[src/rtl/vram_fill_engine.sv]
// rtl/vram_fill_engine.sv - VRAM pattern fill engine with optional boot-time fill
//
// Writes a generated pattern into a VRAM write port, one word per clock.
// After reset it can fill the whole memory with an incrementing pattern on
// its own.
//
// Ports:
//   clk         memory clock; every register in this block runs on it
//   rst_n       synchronous active-low reset
//   start       one-cycle request to begin a fill (honoured only in IDLE)
//   abort       ends a running fill after the write issued in that cycle
//   mode        pattern: 0 CONST, 1 INCR, 2 ADDR, 3 ALT
//   base_addr   first write address (taken modulo DEPTH)
//   length      word count, clamped to DEPTH
//   fill_value  pattern seed
//   mask        AND-mask applied to every written word
//   we          VRAM write enable (cea)
//   waddr       VRAM write address (ada); holds its value while we=0
//   wdata       VRAM write data (din); holds its value while we=0
//   busy        high while writes are being issued
//   done        one-cycle completion pulse
//   aborted     set together with done when the fill was aborted; held until the next start
module vram_fill_engine #(
  parameter int                ADDR_W        = 10,
  parameter int                DATA_W        = 8,
  parameter int                DEPTH         = 1024,
  parameter bit                BOOT_ON_RESET = 1'b1,
  parameter logic [DATA_W-1:0] BOOT_MASK     = DATA_W'(8'h7F)
) (
  input  logic              clk,
  input  logic              rst_n,
  input  logic              start,
  input  logic              abort,
  input  logic [1:0]        mode,
  input  logic [ADDR_W-1:0] base_addr,
  input  logic [ADDR_W:0]   length,
  input  logic [DATA_W-1:0] fill_value,
  input  logic [DATA_W-1:0] mask,
  output logic              we,
  output logic [ADDR_W-1:0] waddr,
  output logic [DATA_W-1:0] wdata,
  output logic              busy,
  output logic              done,
  output logic              aborted
);

  localparam int LW = ADDR_W + 1;
  localparam logic [LW-1:0]     DEPTH_L   = LW'(DEPTH);
  localparam logic [ADDR_W-1:0] LAST_ADDR = ADDR_W'(DEPTH - 1);

  localparam logic [1:0] MODE_CONST = 2'd0;
  localparam logic [1:0] MODE_INCR  = 2'd1;
  localparam logic [1:0] MODE_ADDR  = 2'd2;

  typedef enum logic [1:0] {
    IDLE  = 2'd0,
    WRITE = 2'd1,
    DONE  = 2'd2
  } state_t;

  state_t state, state_n;

  logic              we_n, busy_n, done_n, aborted_n;
  logic [ADDR_W-1:0] waddr_n;
  logic [DATA_W-1:0] wdata_n;

  // Parameters of the running fill, captured when it is accepted.
  logic [1:0]        mode_r, mode_n;
  logic [DATA_W-1:0] fv_r, fv_n;
  logic [DATA_W-1:0] mask_r, mask_n;
  // idx_r is the index of the word currently on the port; left_r counts
  // the words still to be written after it.
  logic [LW-1:0]     idx_r, idx_n;
  logic [LW-1:0]     left_r, left_n;
  // Set by reset when the boot fill is enabled; consumed by the first fill.
  logic              boot_r, boot_n;

  // Request mux: the pending boot fill overrides the external start inputs.
  logic              req;
  logic [1:0]        req_mode;
  logic [ADDR_W-1:0] req_base;
  logic [LW-1:0]     req_len;
  logic [DATA_W-1:0] req_fv;
  logic [DATA_W-1:0] req_mask;
  logic [LW-1:0]     base_mod;
  logic [LW-1:0]     len_clamped;
  logic [ADDR_W-1:0] first_addr;
  logic [LW-1:0]     next_idx;
  logic [ADDR_W-1:0] next_addr;

  function automatic logic [DATA_W-1:0] gen_word(
    input logic [1:0]        m,
    input logic [DATA_W-1:0] fv,
    input logic [DATA_W-1:0] mk,
    input logic [LW-1:0]     i,
    input logic [ADDR_W-1:0] a
  );
    logic [DATA_W-1:0] d;
    case (m)
      MODE_CONST: d = fv;
      MODE_INCR:  d = fv + DATA_W'(i);
      // Size cast zero-extends or truncates the address to the data width.
      MODE_ADDR:  d = DATA_W'(a);
      default:    d = i[0] ? ~fv : fv;
    endcase
    return d & mk;
  endfunction

  always_comb begin
    req = boot_r | start;
    if (boot_r) begin
      req_mode = MODE_INCR;
      req_base = '0;
      req_len  = DEPTH_L;
      req_fv   = '0;
      req_mask = BOOT_MASK;
    end else begin
      req_mode = mode;
      req_base = base_addr;
      req_len  = length;
      req_fv   = fill_value;
      req_mask = mask;
    end

    // Widened by one bit so the modulus is non-zero when DEPTH = 2^ADDR_W.
    base_mod    = {1'b0, req_base} % DEPTH_L;
    first_addr  = base_mod[ADDR_W-1:0];
    len_clamped = (req_len > DEPTH_L) ? DEPTH_L : req_len;
    next_idx    = idx_r + LW'(1);
    next_addr   = (waddr == LAST_ADDR) ? '0 : waddr + ADDR_W'(1);

    state_n   = state;
    we_n      = 1'b0;
    busy_n    = 1'b0;
    done_n    = 1'b0;
    aborted_n = aborted;
    waddr_n   = waddr;
    wdata_n   = wdata;
    mode_n    = mode_r;
    fv_n      = fv_r;
    mask_n    = mask_r;
    idx_n     = idx_r;
    left_n    = left_r;
    boot_n    = boot_r;

    case (state)
      IDLE: begin
        // abort has no meaning here, so start wins when both are present.
        if (req) begin
          boot_n    = 1'b0;
          aborted_n = 1'b0;
          mode_n    = req_mode;
          fv_n      = req_fv;
          mask_n    = req_mask;
          if (len_clamped == '0) begin
            state_n = DONE;
            done_n  = 1'b1;
          end else begin
            state_n = WRITE;
            we_n    = 1'b1;
            busy_n  = 1'b1;
            waddr_n = first_addr;
            wdata_n = gen_word(req_mode, req_fv, req_mask, '0, first_addr);
            idx_n   = '0;
            left_n  = len_clamped - LW'(1);
          end
        end
      end

      WRITE: begin
        // The word on the port this cycle is written regardless of abort.
        if (abort) begin
          state_n   = DONE;
          done_n    = 1'b1;
          aborted_n = 1'b1;
        end else if (left_r == '0) begin
          state_n = DONE;
          done_n  = 1'b1;
        end else begin
          we_n    = 1'b1;
          busy_n  = 1'b1;
          idx_n   = next_idx;
          left_n  = left_r - LW'(1);
          waddr_n = next_addr;
          wdata_n = gen_word(mode_r, fv_r, mask_r, next_idx, next_addr);
        end
      end

      DONE: begin
        state_n = IDLE;
      end

      default: begin
        state_n = IDLE;
      end
    endcase
  end

  always_ff @(posedge clk) begin
    if (!rst_n) begin
      state   <= IDLE;
      we      <= 1'b0;
      waddr   <= '0;
      wdata   <= '0;
      busy    <= 1'b0;
      done    <= 1'b0;
      aborted <= 1'b0;
      mode_r  <= '0;
      fv_r    <= '0;
      mask_r  <= '0;
      idx_r   <= '0;
      left_r  <= '0;
      boot_r  <= BOOT_ON_RESET;
    end else begin
      state   <= state_n;
      we      <= we_n;
      waddr   <= waddr_n;
      wdata   <= wdata_n;
      busy    <= busy_n;
      done    <= done_n;
      aborted <= aborted_n;
      mode_r  <= mode_n;
      fv_r    <= fv_n;
      mask_r  <= mask_n;
      idx_r   <= idx_n;
      left_r  <= left_n;
      boot_r  <= boot_n;
    end
  end

endmodule
[config.mk]
export PLATFORM = ihp-sg13g2
export DESIGN_NAME = vram_fill_engine
export DESIGN_NICKNAME = d
export VERILOG_FILES = /design/src/rtl/vram_fill_engine.sv
export SDC_FILE = /design/constraint.sdc
export NUM_CORES = 1
export LEC_CHECK = 0
export BUFFER_PORTS_ARGS = -buffer_cell sg13g2_buf_4
export CELL_PAD_IN_SITES_DETAIL_PLACEMENT = 1
export CELL_PAD_IN_SITES_GLOBAL_PLACEMENT = 1
export CORE_UTILIZATION = 35
export CTS_CLUSTER_SIZE = 8
export DETAILED_ROUTE_END_ITERATION = 10
export PLACE_DENSITY = 0.64
export SETUP_SLACK_MARGIN = 0.2
export SLEW_MARGIN = 20
export SYNTH_ARGS = -nofsm -noshare
export SYNTH_HDL_FRONTEND = slang
export SYNTH_SLANG_ARGS = --single-unit
[constraint.sdc]
create_clock -name clk -period 1.6 [get_ports clk]
set_input_delay 0.24 -clock clk [delete_from_list [all_inputs] [get_ports clk]]
set_output_delay 0.24 -clock clk [all_outputs]
set_load 0.05 [all_outputs]
==> results of run 1 <==
## power breakdown
part	internal (µW)	total, µW	switching, µW
sequential	2300	2410	105
clock	1580	2210	624
combinational	518	1260	738
total	4400	5870	1470
## Yosys cell counts (all sizes together)
master   n  share of area (%)
a21oi   63                7.2
nor2    63                5.7
dfrbpq  61                 37
nand2   60                5.5
buf     56                6.6
o21ai   53                5.9
a22oi   27                3.6
nand3   27                3.0
nor3    24                2.8
inv     20                1.4
and2    15                1.7
nor2b   15                1.7
xnor2   14                2.5
mux2    12                2.7
a21o    11                1.7
a221oi  11                2.0
nand2b  11                1.2
nand4   10                1.3
or2     10                1.1
xor2    10                1.8
nand3b   8                1.3
nor4     6               0.81
and3     3               0.47
and4     3               0.54
or3      2               0.31
or4      2               0.36
tiehi    1              0.089
## final timing paths
| kind | startpoint | to | slack, ps | depth (start not counted) |
|---|---|---|---|---|
| min reg2reg | mask_r[3] | mask_r[3] | 310 | 2 |
| max reg2reg | idx_r[0] | wdata[7] | 190 | 9 |
| max | idx_r[0] | wdata[7] | 190 | 9 |
| min | length[1] | left_r[1] | 140 | 3 |
## worst max-delay path: stages, from the launching register on
cell	delay, ps
dfrbpq_1	200
nor2_2	80
a221oi_1	80
buf_2	120
o21ai_1	190
nand4_1	170
buf_2	130
a221oi_1	120
and3_1	150
a21oi_2	50
## final cells by class
| class | count | area (µm²) |
|---|---|---|
| Clock buffer | 29 | 836.4 |
| Sequential cell | 61 | 3001 |
| Multi-Input combinational cell | 460 | 4551 |
| Timing Repair Buffer | 183 | 1952 |
| Fill cell | 1635 | 11450 |
| Inverter | 20 | 110.7 |
| Clock inverter | 3 | 16.33 |
| Tie cell | 61 | 442.7 |
## registers in the layout, summed over array words and instances, names as in the netlist
| register | flops |
|---|---|
| left_r | 11 |
| fv_r | 8 |
| waddr | 10 |
| state | 2 |
| mask_r | 8 |
| busy | 1 |
| mode_r | 2 |
| wdata | 8 |
| aborted | 1 |
| done | 1 |
| idx_r | 8 |
| boot_r | 1 |
## kinds of logic (layout without fill, tap and decap cells)
| family | count (synthesis) | in the layout |
|---|---|---|
| xor+xnor | 24 | 24 |
| buf+inv | 76 | 235 |
| simple gates | 259 | 259 |
| flops | 61 | 61 |
| compound gates | 165 | 165 |
| other cells | 1 | 61 |
| mux | 12 | 12 |
## per-stage QoR
stage,util (%),total power [µW],cells,area [µm²]
after floorplan,-,3145,658,8551
after global placement,43.24,3559,756,9669
after detailed placement,43.24,3580,756,9669
after CTS,47.57,5838,797,10640
after global routing,48.79,6117,817,10910
final,48.79,5871,817,10910
## metal layers
layer   wire, µm  up-vias  track usage (%)  share of wire [%]
Metal5        30        -                0               0.13
Metal1         -     2504                -                  -
Metal3     10060       68            14.21                 45
Metal2     12140     2233            20.40                 54
Metal4       300        2          0.05041                1.3
## timing repair
action                                  4_1_cts  5_1_grt
hold buffers                                  0        0
endpoints found under the setup margin       44       39
resized for setup                             7       34
setup buffers                                 9       20
cloned                                        0        0
pin swaps                                     7       25
==> impl_results.md, run 1 <==
- Die X-Extent: 187.2 µm
- Worst-skew pair later-pin latency: ~300 ps
- Root Buffer: buf_8
- CP Class: register to register
- Worst slew pin tran: 248.8 ps
- Post-Syn Area: 8112 µm²
- Synth unique cells: 36
- Via density: 5.884
- DR vias: 4,807
- Violated checks: max-fanout violations
- Tap cells: 0
- GPL Wtd Cong: 0.5102
- Clock tree sinks: between 60 and 70
- Final WL: 22,520 µm
- Final Max Tran Viols: 0
- Cells after synthesis: roughly 600
- Io pins: between 60 and 70
- XOR/XNOR Fraction of Synth Area: 4.295%
- Final Setup Violations: 0
- Deepest clock path buffer count: 2
- Initial DRC count: 274
- Fin crit period: ~1400 ps
- Largest family of logic cells by synthesized area: simple AND/OR/NAND/NOR gates
- Setup ws final: ~190 ps
- TNS Setup: 0 ps
- Rows: 39
- Cell Pwr Density: ~540 nW/µm²
- Initial antenna violation count: 0
- Core Region: 22,360 µm²
- CTS tree: built
- Critical Path RT: 1780 ps
- Cts bufs inserted: 17
- Seq/Total Area, Yosys: 36.84%
- Die ar.: 35,060 µm²
- Layout area overhead: 34.49%
- CP max FO: 5
- H-Tree Depth: 4
- Clock Skew: 12.32 ps
- Initial core utilization: a little over a third
- Commonest cells after routing, fill and taps aside: 97 x buf_1, 74 x buf_4, 61 x tiehi
- Synth Area per Inst: ~14 µm²
- Post-synthesis simple-gate area fraction: 27.76%
- Vias in the first global route: 5,075
- Final period util: approximately 90%
- GRT Residual Overflow: 0
- Leakage power: 0.6972 µW
- First-pass GRT wire length: approximately 34,000 µm
- Drt first pass iters: 4
- CP Capture Type: register
- Hpwl dp: 17,860 µm
- Yosys reg bits: 61
- Worst Path Arrival: 1590 ps
- Port Buffer Count: 64
- DRC viols: 0
- Clock transition at the registers of the reported paths: 30 ps
- Gr usage total: 8.503%
- Unrepaired setup endpoints after global routing: yes
- # nets final: 847
- Layout cell share with drive strength beyond 1: 17.75%
- Max Clock Freq: 0.7107 GHz
- Critical path startpoint category: register
- Yosys warns: 1
- N_diodes: 0
- Peak supply drop: 14,410 µV
- Fin. Hold Viols: 0
- Max-Cap Viols: 0
- Commonest non-fill, non-tap cell in the layout: buf_1
- DR WL/cell: 27.57 µm
- Mux contribution to synthesized area: 2.684%
- Complex-gate fraction of the synthesized area: between 20% and 30%
- DP Worst Slack: -79.93 ps
- Hold Path Class: input port to register
- Slew margin rel.: approximately nine tenths
- Die H: 187.2 µm
- Worst hold margin: 135.3 ps
- Status: complete, but fails checks
- Pin count of the biggest net entering global routing: 17
- Max-fanout violation count: 1
- Antenna viol nets, final: 0
(Power assumes the default switching activity.)
==> inputs of run 2 (changes only) <==
--- a/config.mk
+++ b/config.mk
@@ -6,12 +6,10 @@
 export NUM_CORES = 1
 export LEC_CHECK = 0
 export BUFFER_PORTS_ARGS = -buffer_cell sg13g2_buf_4
-export CELL_PAD_IN_SITES_DETAIL_PLACEMENT = 1
-export CELL_PAD_IN_SITES_GLOBAL_PLACEMENT = 1
 export CORE_UTILIZATION = 35
 export CTS_CLUSTER_SIZE = 8
 export DETAILED_ROUTE_END_ITERATION = 10
-export PLACE_DENSITY = 0.64
+export PLACE_DENSITY = 0.52
 export SETUP_SLACK_MARGIN = 0.2
 export SLEW_MARGIN = 20
 export SYNTH_ARGS = -nofsm -noshare
==> run 2 against run 1 <==
The run still ends with max-fanout violations unresolved. Clock power about the same. Clock skew down 8.8 ps. Fmax shrank 3.7%. Global-route usage is 0.44 points lower. Routed wire length is 5.6% lower. Flip-flop and latch count did not move. Setup slack got worse by 54 ps.
==> impl_results.md, run 2 (synthesis results as in run 1) <==
- Top Registers: left_r x11, waddr x10
- Die H: 187.2 µm
- # fillers: 1,364
- Antenna viol nets, final: 0
- Area post-placement: 9727 µm²
- Critical Path RT: 1780 ps
- Total power: ~6000 µW
- DR WL/cell: 25.37 µm
- Final Setup Violations: 0
- # nets final: 869
- Rows: 39
- Max reg flops: 11
- Clock transition at the registers of the reported paths: 30 ps
- Unrepaired setup endpoints after global routing: yes
- H-Tree Depth: 4
- Via density: 5.814
- Max-Cap Viols: 0
- Peak supply drop: 30,380 µV
- Io pins: 65
- Final period util: roughly nine tenths
- DRC viols: 0
- Die X-Extent: 187.2 µm
- Commonest cells after routing, fill and taps aside: 114 x buf_1, 68 x buf_4, 61 x tiehi
- Deepest clock path buffer count: 2
- Initial DRC count: about 250
- CP Class: register to register
- Cell Pwr Density: between 500 and 600 nW/µm²
- Hpwl dp: between 15,000 and 20,000 µm
- Die ar.: 35,060 µm²
- Vias in the first global route: slightly below 5,000
- Largest reg by FF count: left_r
- CP Capture Type: register
- Clock tree sinks: 61
- N_diodes: 0
- Fin crit period: 1461 ps
- Cts bufs inserted: 17
- GPL Wtd Cong: 0.5172
- Pin count of the biggest net entering global routing: 17
- CTS Hold Bufs: 0
- Root Buffer: buf_8
- Storage element area: around 3000 µm²
- Fin. Hold Viols: 0
- Slew margin rel.: 88.21%
- Max-fanout violation count: 1
- Gr usage total: 8.063%
- Initial core utilization: 36.28%
- Worst slew pin tran: 295.7 ps
- Layout area overhead: 39.41%
- Worst-skew pair later-pin latency: 300 ps
- Status: complete, but fails checks
- First-pass GRT wire length: roughly 32,000 µm
- TNS Setup: 0 ps
- Clock Skew: between 3 and 4 ps
- Final instance area: 11,310 µm²
- Final Max Tran Viols: 0
- Critical path startpoint category: register
- Reg2Reg Setup Slack: around 140 ps
- Layout cell share with drive strength beyond 1: between 10% and 20%
- Max Clock Freq: 0.6844 GHz
- DR vias: 4,872
- CTS tree: built
- Area of the multi-input gates: 4603 µm²
- Port Buffer Count: 64
- Worst Path Arrival: about 1600 ps
- Hold Path Class: input port to register
- GRT Residual Overflow: 0
- Tap cells: 0
- Violated checks: max-fanout violations
- Initial antenna violation count: 0
- Commonest non-fill, non-tap cell in the layout: buf_1
- Final WL: 21,260 µm
- Drt first pass iters: 4
- CP max FO: 4
- Leakage power: 0.7556 µW
- Core Region: 22,360 µm²
[run 2: per-stage QoR]
stage,cells,util [%],setup slack [ps],hold slack [ps]
CTS,806,47.96,181.4,108.8
global placement,762,43.50,19.50,306.3
detailed placement,762,43.50,-14.88,307.9
floorplan,658,-,232.0,282.3
global route,838,50.58,62.18,104.1
finish,838,50.58,138.9,131.3
[run 2: repair_timing]
item                       CTS  global route
setup endpoints to repair   36            40
gates cloned                 0             0
setup buffers               13            32
pin swaps                   12            33
resized for setup           14            60
[run 2: final timing paths]
kind / start / cells past startpoint / end
setup / recovery: fv_r[0] / 10 / wdata[7]
hold / removal: length[1] / 3 / left_r[1]
setup reg to reg: fv_r[0] / 10 / wdata[7]
hold reg to reg: wdata[0] / 2 / wdata[0]
[run 2: critical path, cell delays in order, from the launching register on]
cell and delay (ps):
dfrbpq_2 190, nor2_2 70, a221oi_1 80, buf_2 110
buf_1 80, o21ai_1 190, nand4_1 150, buf_2 120
a221oi_1 140, and3_1 170, a21oi_2 60
[run 2: area by class of cell]
| cell class | instances | share of cell area, % |
|---|---|---|
| clock inverter | 3 | 0.1444 |
| inverter | 20 | 0.9947 |
| multi-input combinational | 460 | 40.70 |
| clock buffer | 28 | 7.332 |
| timing repair buffer | 205 | 20.31 |
| sequential | 61 | 26.60 |
| tie | 61 | 3.915 |
[run 2: report_power, final]
part,internal [µW],switching (µW)
clock,1580,619
sequential,2300,106
combinational,626,745
total,4510,1470
[run 2: per-layer routing]
| layer | routed length [µm] | global-route usage (%) |
|---|---|---|
| Metal5 | 43 | 0 |
| Metal2 | 10660 | 18.76 |
| Metal3 | 9894 | 13.92 |
| Metal4 | 666 | 0.05041 |
==> inputs of run 3 (changes only) <==
--- a/config.mk
+++ b/config.mk
@@ -6,10 +6,10 @@
 export NUM_CORES = 1
 export LEC_CHECK = 0
 export BUFFER_PORTS_ARGS = -buffer_cell sg13g2_buf_4
-export CORE_UTILIZATION = 35
+export CORE_UTILIZATION = 40
 export CTS_CLUSTER_SIZE = 8
 export DETAILED_ROUTE_END_ITERATION = 10
-export PLACE_DENSITY = 0.52
+export PLACE_DENSITY = 0.58
 export SETUP_SLACK_MARGIN = 0.2
 export SLEW_MARGIN = 20
 export SYNTH_ARGS = -nofsm -noshare
==> run 3 against run 2 <==
The run still ends with max-fanout violations unresolved. Die area decreased by 10%. Cell count decreased by 4.1%. Sequential power about the same. Final area decreased by 4.3%. Hold slack improved by 1.5 ps. Global-route usage increased by 0.78 points. Critical path type unchanged. Largest cell class unchanged.
==> impl_results.md, run 3 (synthesis results as in run 1) <==
- CP Capture Type: register
- Critical path startpoint category: register
- Cell Pwr Density: 540.4 nW/µm²
- Final WL: roughly 20,000 µm
- Root Buffer: buf_8
- DRC viols: 0
- Total power: 5845 µW
- Via density: 6.036
- GPL Wtd Cong: 0.5119
- Routed Metal2 length: 10,090 µm
- Tap cells: 0
- First-pass GRT wire length: ~32,000 µm
- Port Buffer Count: 64
- Initial antenna violation count: 0
- Final core utilization: 54.44%
- Initial DRC count: 226
- Max-fanout violation count: 1
- H-Tree Depth: 4
- DR vias: slightly below 5,000
- Hpwl dp: roughly 16,000 µm
- Core Region: about 20,000 µm²
- Metal4 Routed Length: around 570 µm
- Unrepaired setup endpoints after global routing: yes
- Hold Path Class: input port to register
- Antenna viol nets, final: 0
- Commonest non-fill, non-tap cell in the layout: buf_1
- Clock tree sinks: 61
- Setup ws final: 217.6 ps
- Leakage power: 0.6258 µW
- Layout cell share with drive strength beyond 1: 19.40%
- Largest reg by FF count: left_r
- Initial core utilization: 40.82%
- CP Class: register to register
- Drt first pass iters: 4
- Die X-Extent: 177.4 µm
- Die ar.: 31,470 µm²
- Max-Cap Viols: 0
- Max reg flops: 11
- Io pins: 65
- Worst slew pin tran: 240.3 ps
- Peak supply drop: 8015 µV
- Final Max Tran Viols: 0
- CTS tree: built
- Worst hold margin: 132.8 ps
- Clock transition at the registers of the reported paths: about 30 ps
- Top Registers: left_r x11, waddr x10
- Worst-skew pair later-pin latency: 300 ps
- Die H: about 180 µm
- Slew margin rel.: between 90% and 100%
- Max Clock Freq: 0.7234 GHz
- # nets final: about 830
- Final period util: 86.40%
- Commonest cells after routing, fill and taps aside: 81 x buf_1, 72 x buf_4, 61 x tiehi
- DR WL Metal3: 9683 µm
- Deepest clock path buffer count: 2
- Worst Path Arrival: 1550 ps
- Fin. Hold Viols: 0
- CTS Hold Bufs: 0
- Final Setup Violations: 0
- Vias in the first global route: 4,835
- Violated checks: max-fanout violations
- CP max FO: 7
- N_diodes: 0
- Pin count of the biggest net entering global routing: 17
- Top Layer Used: Metal5
- Status: complete, but fails checks
- Fin crit period: 1382 ps
- Cts bufs inserted: 17
- Gr usage total: 8.840%
- DR WL/cell: 25.31 µm
- GRT Residual Overflow: 0
- Rows: 37
- Layout area overhead: 33.35%
- Critical Path RT: 1770 ps
- Clock Skew: 11.70 ps
- DP Worst Slack: -58.41 ps
-- run 3: changes by cell type in the layout (fill, tap and decap cells not counted), sizes merged --
cell	before	now
buf	233	199
-- run 3: timing repair --
action | CTS | global route
setup buffers | 10 | 10
endpoints found under the hold margin | 0 | 0
gates resized for setup | 9 | 50
endpoints found under the setup margin | 39 | 49
pin swaps | 7 | 19
-- run 3: metal layers --
layer	vias up	global-route usage (%)
Metal2	2253	20.40
Metal5	-	0
Metal1	2471	-
Metal4	2	0
Metal3	127	15.41
-- run 3: critical path, cell delays in order (launching register included) --
cell and delay [ps]:
dfrbpq_2 200, nor4_2 220, nand3_1 140, a22oi_1 130
buf_2 140, buf_2 130, nor3_1 60, a21o_1 100
a22oi_1 80, nor2_1 40
-- run 3: power breakdown --
part / internal (µW) / total (µW) / switching (µW)
registers: 2300 / 2410 / 105
clock network: 1580 / 2230 / 641
logic: 502 / 1210 / 709
-- run 3: area by class of cell --
class / count / area [µm²]
fillers: 1177 / 9054
multi-input cells: 460 / 4549
flip-flops and latches: 61 / 3006
repair buffers: 170 / 1853
clock buffers: 29 / 836.4
tie cells: 61 / 442.7
inverters: 20 / 114.3
clock inverters: 3 / 16.33
-- run 3: through the flow --
step | std cells | area (µm²) | setup TNS [ps]
global placement | 752 | 9613 | -8.051
CTS | 794 | 10580 | 0
global route | 804 | 10820 | 0
finish | 804 | 10820 | 0
detailed placement | 752 | 9613 | -159.0
floorplan | 658 | 8551 | 0
-- run 3: path summary, 6_finish.rpt --
kind,startpoint,to,slack (ps),depth (start not counted)
max,left_r[1],idx_r[2],220,9
min,length[1],left_r[1],130,3
min reg2reg,state[1],state[1],310,1
max reg2reg,left_r[1],idx_r[2],220,9
